`config.mk`:
```
export PLATFORM = asap7
export DESIGN_NAME = ram_lane_sweep
export DESIGN_NICKNAME = d
export VERILOG_FILES = /design/src/rtl/ram_lane_sweep.sv
export SDC_FILE = /design/constraint.sdc
export NUM_CORES = 1
export LEC_CHECK = 0
export ABC_AREA = 1
export BUFFER_PORTS_ARGS = -buffer_cell BUFx2_ASAP7_75t_R
export CAP_MARGIN = 25
export CORE_ASPECT_RATIO = 1.2
export CORE_MARGIN = 1
export CORE_UTILIZATION = 25
export CORNER = TC
export DETAILED_ROUTE_END_ITERATION = 10
export HOLD_SLACK_MARGIN = 15.0
export SYNTH_ARGS = -nofsm -noshare
export SYNTH_HDL_FRONTEND = slang
export SYNTH_SLANG_ARGS = --single-unit
```
`constraint.sdc`:
```
# times in ps, capacitances in fF
create_clock -name clk -period 330 [get_ports clk]
set_input_delay 16.5 -clock clk [delete_from_list [all_inputs] [get_ports clk]]
set_output_delay 16.5 -clock clk [all_outputs]
set_load 5 [all_outputs]
```
`src/rtl/ram_lane_sweep.sv`:
```
// rtl/ram_lane_sweep.sv - single-port lane-masked RAM with registered read and hardware zero-sweep
module ram_lane_sweep #(
    parameter int WIDTH = 8,
    parameter int DEPTH = 4,
    parameter int LANE  = 4,
    localparam int LANES = WIDTH / LANE,
    localparam int AW    = (DEPTH > 2) ? $clog2(DEPTH) : 1
) (
    input  logic             clk,
    input  logic             clear,
    input  logic             en,
    input  logic             r_w,
    input  logic [AW-1:0]    addr,
    input  logic [WIDTH-1:0] din,
    input  logic [LANES-1:0] lane_we,
    input  logic             zero,
    output logic [WIDTH-1:0] dout,
    output logic             dout_valid,
    output logic             ready
);

    typedef enum logic {INIT, IDLE} state_t;

    localparam logic [AW:0]   DEPTH_V = (AW+1)'(DEPTH);
    localparam logic [AW-1:0] LAST    = AW'(DEPTH - 1);

    state_t          state, state_d;
    logic [AW-1:0]   ptr, ptr_d;
    logic            in_range;
    logic            sweep_we;
    logic            rd_go;
    logic            wr_go;
    logic [WIDTH-1:0] mem [DEPTH];

    // Non-power-of-two depths leave a hole at the top of the address space.
    assign in_range = ({1'b0, addr} < DEPTH_V);

    always_ff @(posedge clk or negedge clear) begin
        if (!clear) begin
            state <= INIT;
            ptr   <= '0;
        end else begin
            state <= state_d;
            ptr   <= ptr_d;
        end
    end

    always_comb begin
        state_d = state;
        ptr_d   = ptr;
        case (state)
            INIT: begin
                if (zero) begin
                    ptr_d = '0;
                end else if (ptr == LAST) begin
                    state_d = IDLE;
                    ptr_d   = '0;
                end else begin
                    ptr_d = ptr + AW'(1);
                end
            end
            IDLE: begin
                if (zero) begin
                    state_d = INIT;
                    ptr_d   = '0;
                end
            end
            default: begin
                state_d = INIT;
                ptr_d   = '0;
            end
        endcase
    end

    // A zero request in IDLE wins over any access presented in the same cycle.
    always_comb begin
        ready    = (state == IDLE);
        sweep_we = (state == INIT);
        rd_go    = (state == IDLE) && en && !zero && r_w;
        wr_go    = (state == IDLE) && en && !zero && !r_w && in_range;
    end

    always_ff @(posedge clk) begin
        if (sweep_we) begin
            mem[ptr] <= '0;
        end else if (wr_go) begin
            for (int i = 0; i < LANES; i++) begin
                if (lane_we[i]) begin
                    mem[addr][i*LANE +: LANE] <= din[i*LANE +: LANE];
                end
            end
        end
    end

    always_ff @(posedge clk or negedge clear) begin
        if (!clear) begin
            dout       <= '0;
            dout_valid <= 1'b0;
        end else begin
            dout_valid <= rd_go;
            if (rd_go) begin
                dout <= in_range ? mem[addr] : '0;
            end
        end
    end

endmodule
```
Word-level counts from Yosys, hierarchy flattened
Memories as Yosys holds them, arrays and structs flattened. A register that Yosys moved wholly into a read port is not among the register bits.
Index checks and enable logic that the tools add are counted.

operators by class
  multiplexer cells = 20
  bitwise gates (word level) = 1
  add/subtract/negate cells = 1
  reduce and logical (&&, ||, !) cells = 8
  equal/unequal tests = 2

operators by type and width
  kind                                                            count
  1-bit two-way mux                                               12
  2-bit two-way mux                                               5
  8-bit two-way mux                                               1
  8-bit OR reduction                                              1
  1-bit logical AND                                               4
  2-bit one-hot mux with 2 select lines                           1
  1-bit logical NOT                                               3
  2-bit by 1-bit adder with 2-bit output (second input constant)  1
  2-bit == test (second input constant)                           1
  2-bit != test (second input constant)                           1
  1-bit one-hot mux with 2 select lines                           1
  1-bit inverter                                                  1

word-level totals
  register bits after elaboration = 4
  bits of input ports = 17
  memories kept = 1
  bits in writable memories = 32
  logic and storage cells = 36

memories
  name  words  bits a word  read ports  clocked after Yosys merged registers in  wr ports  RTL line  source
  mem   4      8            1           1                                        1         33        logic [WIDTH-1:0] mem [DEPTH];

Logic depth before layout (Yosys ltp)
Gate-level depths: netlist (run 1).

  depth in word-level cells = 8
  gate-level depth with buffers = 9
  gate-level depth less buffers = 8

Worst setup path before layout (run 1)
OpenSTA, ideal clock, no wires.

  kind = flip-flop to flip-flop
  from = register state, in the netlist ready
  to = memory mem[0][0]
  stages on the path, launching flop included = 10
  setup slack = 21.2 ps
  path buffers = 1
  clock period less this slack = 308.8 ps
  arrival = 288.1 ps
  library setup time = 20.6 ps
  cell sequence = DFFASRHQNx1 -> NOR2x2 -> NAND2x2 -> AOI211x1 -> BUFx6f -> NOR2x2 -> NOR2x2 -> NAND2x2 -> OAI21x1 -> NAND2x1

on the way
  longest elaborated chain between the ends = 8

ends and longest elaborated chain
  element                                                                         RTL line  source
  from (decl)                                                                     27        state_t state, state_d;
  from (signal assigned)                                                          43        state <= state_d;
  1-bit logical AND (3 in series)                                                 80        wr_go = (state == IDLE) && en && !zero && !r_w && in_range;
  1-bit two-way mux                                                               86        end else if (wr_go) begin
  1-bit two-way mux                                                               84        if (sweep_we) begin
  1-bit two-way mux (implied by the code)                                         89        mem[addr][i*LANE +: LANE] <= din[i*LANE +: LANE];
  8-bit OR reduction (no source line)                                             --
  8-bit two-way mux (no source line) / 2-bit two-way mux (equally long branches)  --
  to (decl)                                                                       33

Several ways; a longest one is shown, not always the timed one.

Worst setup path in the final report (run 1)
  from = register state, in the netlist ready
  to = memory mem[1][4]

Same word-level chain as after synthesis.

==> reports/qor.txt, run 1 <==
ratio of cells with drive above 1 in the final layout: 0.377
fin area: 46.3 um2
Max rail drop VDD: 1.71 mV
Max Fclk: 3.23 GHz
M3 wire len: 367 um
die width: 13.5 um
Crit path required time: 384 ps
slowest CP cell: DFFASRHQNx1
HPWL after DPL: 598 um
WP buf/inv: 1
Unique masters post-synth: 21
Antenna Nets Post-Route: 0
WS Path Type: reg -> reg
CP arrival: 364 ps
Initial Util: 0.256
placed cell areas: 44.5 um2
#FFs+latches synth: 44
n_diodes: 0
final setup TNS: 0 ps
DRT iter0 DRCs: 10
max incr delay on CP: 73 ps
# clock sinks: 44
cts repair resizes: 0
first-pass GRT wire length: 1.22 mm
# nets final: 366
Final Max Slew Viols: 0
total track usage: 0.0452
RePlAce Congestion: 0.534
worst reg2reg path depth: 9
CTS H-tree lvls: 2
total gr overflow: 0
Routed M2 length: 324 um
P_leak: 37.0 nW
post-synthesis sequential area ratio: 0.350
worst reg2reg path endpoint: mem[1][4]
Area growth, synth to finish: 16.8%
CTS Buf Count: 5
Final Hold Viols: 0
drt wl/cell: 1.66 um
worst-margin pin slew: 99.8 ps
# rows: 50
Syn. warnings: 1
Worst-path clk slew: 27 ps
Post-Syn Area: 39.6 um2
commonest non-fill, non-tap cells in the layout: INVx1 (50), BUFx2 (42), OA21x2 (40)
worst path cell trace: NOR2x2, NAND2x2, AOI211x1, BUFx3, NOR2x2, NOR2x2, NOR2x2, NAND3x1, NAND2x1
post-route clock skew: 2.64 ps
Min Hold Slack: 15.2 ps
CP max FO: 8
period utilization: 0.937
io pins: 27
CTS tree: done
I/O Buffers: 26
DRC viols: 0
vias in the first global route: 2457
via count: 2575
maxcap violations: 0
wirelength, routed: 748 um
root buffer cell: BUFx4
CP Capture Type: flip-flop
Worst-Skew Late Latency: 57 ps
number of fill cells: 712
Detail Route M4 WL: 37 um
vias per cell: 5.72
largest net degree at the start of global routing: 19
Mapped Avg Cell Area: 0.135 um2
full die area: 213 um2
Setup violations, final: 0
R2R Setup Slk: 21 ps
Syn Inst Count: 294
P per Cell Area: 8490 nW/um2
core area: 155 um2
Die Ht: 15.8 um
DRT Pass-1 Iters: 2
Rel. slew slack: 0.688
clock tree buffer depth: 2
RSZ-0062 raised after global routing: no
commonest non-fill, non-tap cell in the layout: INVx1
delay-heaviest family, CP: simple AND/OR/NAND/NOR gates
Final Critical Period: 309 ps
reg-to-reg startpoint: ready
Hold Path Class: in -> async
Startpoint Class: flip-flop
Most Frequent Cell on Critical Path: NOR2x2
status: finished clean
[flip-flops by register name (all words and copies together) (netlist names)]
name        flops
ready           1
dout_valid      1
mem            32
dout            8
ptr             2
[stage by stage]
step	instances	setup WS (ps)	utilization	power (mW)
floorplan	305	21.2	-	0.285
global placement	427	31.0	0.288	0.310
detailed placement	427	26.1	0.288	0.311
CTS	450	22.7	0.299	0.396
global route	450	9.95	0.299	0.405
finish	450	20.7	0.299	0.393
[cells by family after synthesis]
family,count (synthesis),synth area share
buffers and inverters,64,0.0868
and+or+nand+nor,102,0.327
AOI/OAI and AO/OA,83,0.235
other,1,0.00110
DFF,44,0.350
[Yosys cell counts]
library cell,number,share of area
INVx1,50,0.055
OA21x2,40,0.10
NAND3x1,33,0.13
DFFHQNx1,32,0.24
NAND2x1,32,0.071
OAI21x1,32,0.094
DFFASRHQNx1,12,0.11
NOR2x2,11,0.040
AND2x4,8,0.029
OR4x2,8,0.024
AOI211x1,6,0.026
AO21x1,5,0.011
NAND2x2,5,0.018
BUFx2,4,0.0074
BUFx3,4,0.0088
BUFx6f,3,0.011
INVx2,3,0.0044
NOR2x1,3,0.0066
AND2x2,1,0.0022
AND3x1,1,0.0022
TIEHIx1,1,0.0011
[worst register-to-register path, stage delays in order, from the launching register on]
cell and delay [ps]:
DFFASRHQNx1 73, NOR2x2 24, NAND2x2 13, AOI211x1 34
BUFx3 41, NOR2x2 16, NOR2x2 27, NOR2x2 39
NAND3x1 29, NAND2x1 12
[layer usage]
| metal | share of wire | global-route usage |
|---|---|---|
| M2 | 0.43 | 0.106 |
| M3 | 0.49 | 0.0910 |
| M4 | 0.049 | 0.00943 |
| M5 | 0.025 | 0.0137 |
| M6 | 0 | 0 |
| M7 | 0 | 0 |
[cell type report]
cell class	instances	area (um2)	area share
tap	100	2.92	0.0630
clock inverter	2	0.146	0.00315
tie	12	0.525	0.0113
sequential	44	13.9	0.300
inverter	53	2.36	0.0510
multi-input combinational	185	22.3	0.481
clock buffer	6	0.583	0.0126
timing repair buffer	48	3.60	0.0778
[power by group]
| part | total, mW | switching [mW] | internal (mW) |
|---|---|---|---|
| logic | 0.131 | 0.0870 | 0.0435 |
| registers | 0.176 | 0.00543 | 0.170 |
| clock network | 0.0867 | 0.0537 | 0.0330 |
| total | 0.393 | 0.146 | 0.247 |
[timing repair]
action	CTS	global route
hold buffers	15	0
hold endpoints to repair	48	0
setup buffers	0	0
[how the worst max path moves through the flow]
stage | slack, ps | to | start | depth (start not counted)
floorplan | 21 | mem[0][0] | ready | 9
global placement | 31 | mem[2][6] | ready | 9
detailed placement | 26 | mem[2][4] | ready | 9
CTS | 23 | mem[3][4] | ready | 9
global route | 10 | mem[3][6] | ready | 9
finish | 21 | mem[1][4] | ready | 9
(Power assumes the default switching activity.)
==> run 2, diff against run 1 <==
Settings changed: REMOVE_ABC_BUFFERS set to 1.
==> run 2 against run 1 <==
Global-route usage up 0.10 points. First-iteration DRC count grew to 4.3 times the previous value. Sequential power is essentially flat. Combinational power about the same. Routed wire length decreased by 0.53%. Setup slack improved by 1.1 ps. Cell count unchanged. Non-clock buffer count unchanged. Utilization up 0.10 points. Critical endpoint is now mem[2][0]. Largest power group unchanged.
==> reports/qor.txt, run 2 (synthesized netlist as in run 1, its figures left out) <==
worst reg2reg path endpoint: mem[2][0]
final worst slack: 21.8 ps
period utilization: 0.934
Antenna Nets Post-Route: 0
Max Fclk: 3.24 GHz
R2R Setup Slk: 22 ps
# rows: 50
cts repair resizes: 0
Final Hold Viols: 0
pre-CTS setup slack: 26.8 ps
Final Max Slew Viols: 0
Rel. slew slack: 0.680
CP arrival: 363 ps
P_leak: 37.3 nW
fin area: 46.4 um2
worst reg2reg path depth: 9
Startpoint Class: flip-flop
final design utilization: 0.300
most flop-heavy register: mem
DRT iter0 DRCs: 43
max incr delay on CP: 74 ps
RSZ-0062 raised after global routing: no
Hold Path Class: in -> async
# nets final: 366
max reg flops: 32
# clock sinks: 44
DRC viols: 0
Regs by FF count: mem: 32 flops, dout: 8 flops, ptr: 2 flops
Crit path required time: 385 ps
I/O Buffers: 26
DRT Pass-1 Iters: 3
Worst-Skew Late Latency: 58 ps
CTS H-tree lvls: 2
core area: 155 um2
vias per cell: 5.71
drt wl/cell: 1.65 um
Initial Util: 0.256
largest net degree at the start of global routing: 19
wirelength, routed: 744 um
CTS Buf Count: 5
Die Ht: 15.8 um
full die area: 213 um2
Final Critical Period: 308 ps
Worst-path clk slew: 25 ps
worst-margin pin slew: 102 ps
status: finished clean
die width: 13.5 um
commonest non-fill, non-tap cells in the layout: INVx1 (50), BUFx2 (41), OA21x2 (40)
slowest CP cell: DFFASRHQNx1
io pins: 27
total track usage: 0.0462
Most Frequent Cell on Critical Path: NOR2x2
dpl cells: 427
RePlAce Congestion: 0.522
Finished Layout Cells: 450
HPWL after DPL: 579 um
commonest non-fill, non-tap cell in the layout: INVx1
clock tree buffer depth: 2
post-route clock skew: 2.99 ps
CP max FO: 8
reg-to-reg startpoint: ready
root buffer cell: BUFx4
ratio of cells with drive above 1 in the final layout: 0.377
WS Path Type: reg -> reg
Max rail drop VDD: 1.94 mV
placed cell areas: 44.5 um2
maxcap violations: 0
CP Capture Type: flip-flop
Min Hold Slack: 16.1 ps
first-pass GRT wire length: 1.25 mm
CTS tree: done
total gr overflow: 0
Setup violations, final: 0
Area growth, synth to finish: 17.2%
vias in the first global route: 2444
worst path cell trace: NOR2x2, NAND2x2, AOI211x1, BUFx3, NOR2x2, NOR2x2, NOR2x2, NAND3x1, NAND2x1
P per Cell Area: 8760 nW/um2
n_diodes: 0
via count: 2568
==> run 2: worst max-delay path: cells and delay by family, from the launching register on <==
family | cells | cell delay [ps]
DFF | 1 | 74
buffers and inverters | 1 | 37
AOI/OAI and AO/OA | 1 | 34
and+or+nand+nor | 7 | 155
==> run 2: cell type report <==
cell class | count | area (um2)
fillers | 718 | 108
well taps | 100 | 2.92
multi-input cells | 185 | 22.3
inverters | 53 | 2.36
repair buffers | 48 | 3.60
flip-flops and latches | 44 | 13.9
tie cells | 12 | 0.525
clock inverters | 1 | 0.0729
clock buffers | 7 | 0.816
==> run 2: through the flow <==
| stage | power, mW | setup TNS, ps |
|---|---|---|
| 2_1_floorplan | 0.279 | -1497 |
| 3_3_place_gp | 0.311 | 0 |
| 3_5_place_dp | 0.312 | 0 |
| 4_1_cts | 0.410 | 0 |
| 5_1_grt | 0.420 | 0 |
| 6_report | 0.407 | 0 |
==> run 2: metal layers <==
| layer | GRT usage | routed length [um] |
|---|---|---|
| M2 | 0.107 | 310 |
| M3 | 0.0911 | 374 |
| M4 | 0.0153 | 42 |
| M5 | 0.0117 | 16 |
| M6 | 0 | 0 |
| M7 | 0 | 0 |
==> run 2: how the worst max path moves through the flow <==
stage          start        end  slack, ps  cells after the start
4_1_cts        ready  mem[2][0]         23                      9
3_5_place_dp   ready  mem[2][0]         27                      9
2_1_floorplan  ready  mem[0][0]        -47                      7
6_report       ready  mem[2][0]         22                      9
3_3_place_gp   ready  mem[2][7]         34                      9
5_1_grt        ready  mem[2][0]          7                      9
==> run 2: power by group <==
part / switching (mW) / internal (mW) / total [mW]
clock network: 0.0530 / 0.0468 / 0.0997
registers: 0.00533 / 0.170 / 0.176
logic: 0.0882 / 0.0435 / 0.132
==> run 2: repair_timing <==
action	in CTS	in global routing
setup buffers	0	0
hold endpoints to repair	48	0
setup endpoints to repair	0	0
hold buffers	15	0
==> run 3, diff against run 2 <==
Settings changed: CORE_ASPECT_RATIO 1.2 to 0.75.
==> run 3 against run 2 <==
Total power up 2.1%. Routed wire length up 0.94%. Global-route usage is 0.17 points lower. Combinational power about the same. Non-clock buffer count is 1 lower. Design area is 1.0% lower. Sequential share of layout area rose by 0.31 points. Clock power grew 10%. Count of clock-buffer cells in the layout unchanged. Maximum frequency down 1.8%. Critical endpoint is now mem[2][2]. Highest routed layer unchanged.
==> reports/qor.txt, run 3 (synthesized netlist as in run 1, its figures left out) <==
CP max FO: 10
vias per cell: 6.02
Final Max Slew Viols: 0
commonest non-fill, non-tap cell in the layout: INVx1
cts repair resizes: 0
post-route clock skew: 3.15 ps
io pins: 27
Final Hold Viols: 0
# rows: 40
I/O Buffers: 26
Antenna Nets Post-Route: 0
CP Capture Type: flip-flop
root buffer cell: BUFx4
final setup TNS: 0 ps
Rel. slew slack: 0.674
WS Path Type: reg -> reg
Area growth, synth to finish: 16.0%
core area: 156 um2
Hold Path Class: in -> async
vias in the first global route: 2417
placed cell areas: 43.7 um2
# clock sinks: 44
Setup violations, final: 0
Crit path required time: 375 ps
period utilization: 0.951
total gr overflow: 0
first-pass GRT wire length: 1.22 mm
DRT Pass-1 Iters: 3
P_leak: 37.6 nW
reg-to-reg startpoint: ready
DRC viols: 0
Max rail drop VDD: 2.10 mV
Max Fclk: 3.19 GHz
CTS Buf Count: 5
wirelength, routed: 751 um
worst reg2reg path endpoint: mem[2][2]
worst-margin pin slew: 104 ps
Worst-path clk slew: 28 ps
Final Critical Period: 314 ps
R2R Setup Slk: 16 ps
CTS tree: done
full die area: 213 um2
maxcap violations: 0
DRT iter0 DRCs: 35
Die Ht: 12.9 um
ratio of cells with drive above 1 in the final layout: 0.375
P per Cell Area: 9050 nW/um2
CTS H-tree lvls: 2
drt wl/cell: 1.75 um
CP arrival: 359 ps
Initial Util: 0.254
commonest non-fill, non-tap cells in the layout: INVx1 (50), BUFx2 (41), OA21x2 (40)
HPWL after DPL: 565 um
Startpoint Class: flip-flop
Min Hold Slack: 15.1 ps
total track usage: 0.0446
largest net degree at the start of global routing: 19
most flop-heavy register: mem
max reg flops: 32
RSZ-0062 raised after global routing: no
status: finished clean
Regs by FF count: mem: 32 flops, dout: 8 flops, ptr: 2 flops
via count: 2584
worst reg2reg path depth: 9
fin area: 46.0 um2
n_diodes: 0
Worst-Skew Late Latency: 57 ps
die width: 16.5 um
clock tree buffer depth: 2
# nets final: 365
RePlAce Congestion: 0.548
[run 3: what timing repair did]
action | in CTS | in global routing
setup buffers | 0 | 1
endpoints found under the hold margin | 48 | 0
endpoints found under the setup margin | 0 | 32
hold buffers | 15 | 0
[run 3: through the flow]
stage	instances	setup WS (ps)	util	total power, mW
final	429	16.1	0.294	0.416
after global placement	405	7.92	0.280	0.310
after CTS	428	0.830	0.293	0.419
after detailed placement	405	6.34	0.280	0.311
after floorplan	294	-46.8	-	0.279
after global routing	429	3.03	0.294	0.429
[run 3: critical path: stages, from the launching register on]
cell and delay [ps]:
DFFASRHQNx1 70, NOR2x2 25, NAND2x2 30, AOI211x1 25
BUFx6f 31, NOR2x1 17, NOR2x2 27, NAND2x2 37
OAI21x1 17, NAND2x1 16
[run 3: routing by layer]
metal,GRT usage,wire [um],part of all wire
M2,0.115,356,0.47
M4,0.0134,42,0.056
M5,0.00797,14,0.019
M6,0,0,0
M7,0,0,0
M3,0.0811,337,0.45
[run 3: worst max path at each step]
| stage | startpoint | endpoint | slack [ps] |
|---|---|---|---|
| after global routing | ready | mem[2][2] | 3 |
| after detailed placement | ready | mem[0][0] | 6 |
| after floorplan | ready | mem[0][0] | -47 |
| after CTS | ready | mem[0][0] | 0.8 |
| final | ready | mem[2][2] | 16 |
| after global placement | ready | mem[1][2] | 8 |
[run 3: layout make-up]
cell class	count	area (um2)
timing repair buffer	47	3.57
clock buffer	7	0.919
sequential	44	13.9
clock inverter	1	0.102
tie	12	0.525
multi-input combinational	185	22.3
tap	80	2.33
inverter	53	2.36
fill	708	110
[run 3: where the power goes]
part           total [mW]  switching, mW  internal (mW)
clock network       0.110         0.0549         0.0548
logic               0.131         0.0872         0.0434
registers           0.175        0.00523          0.170
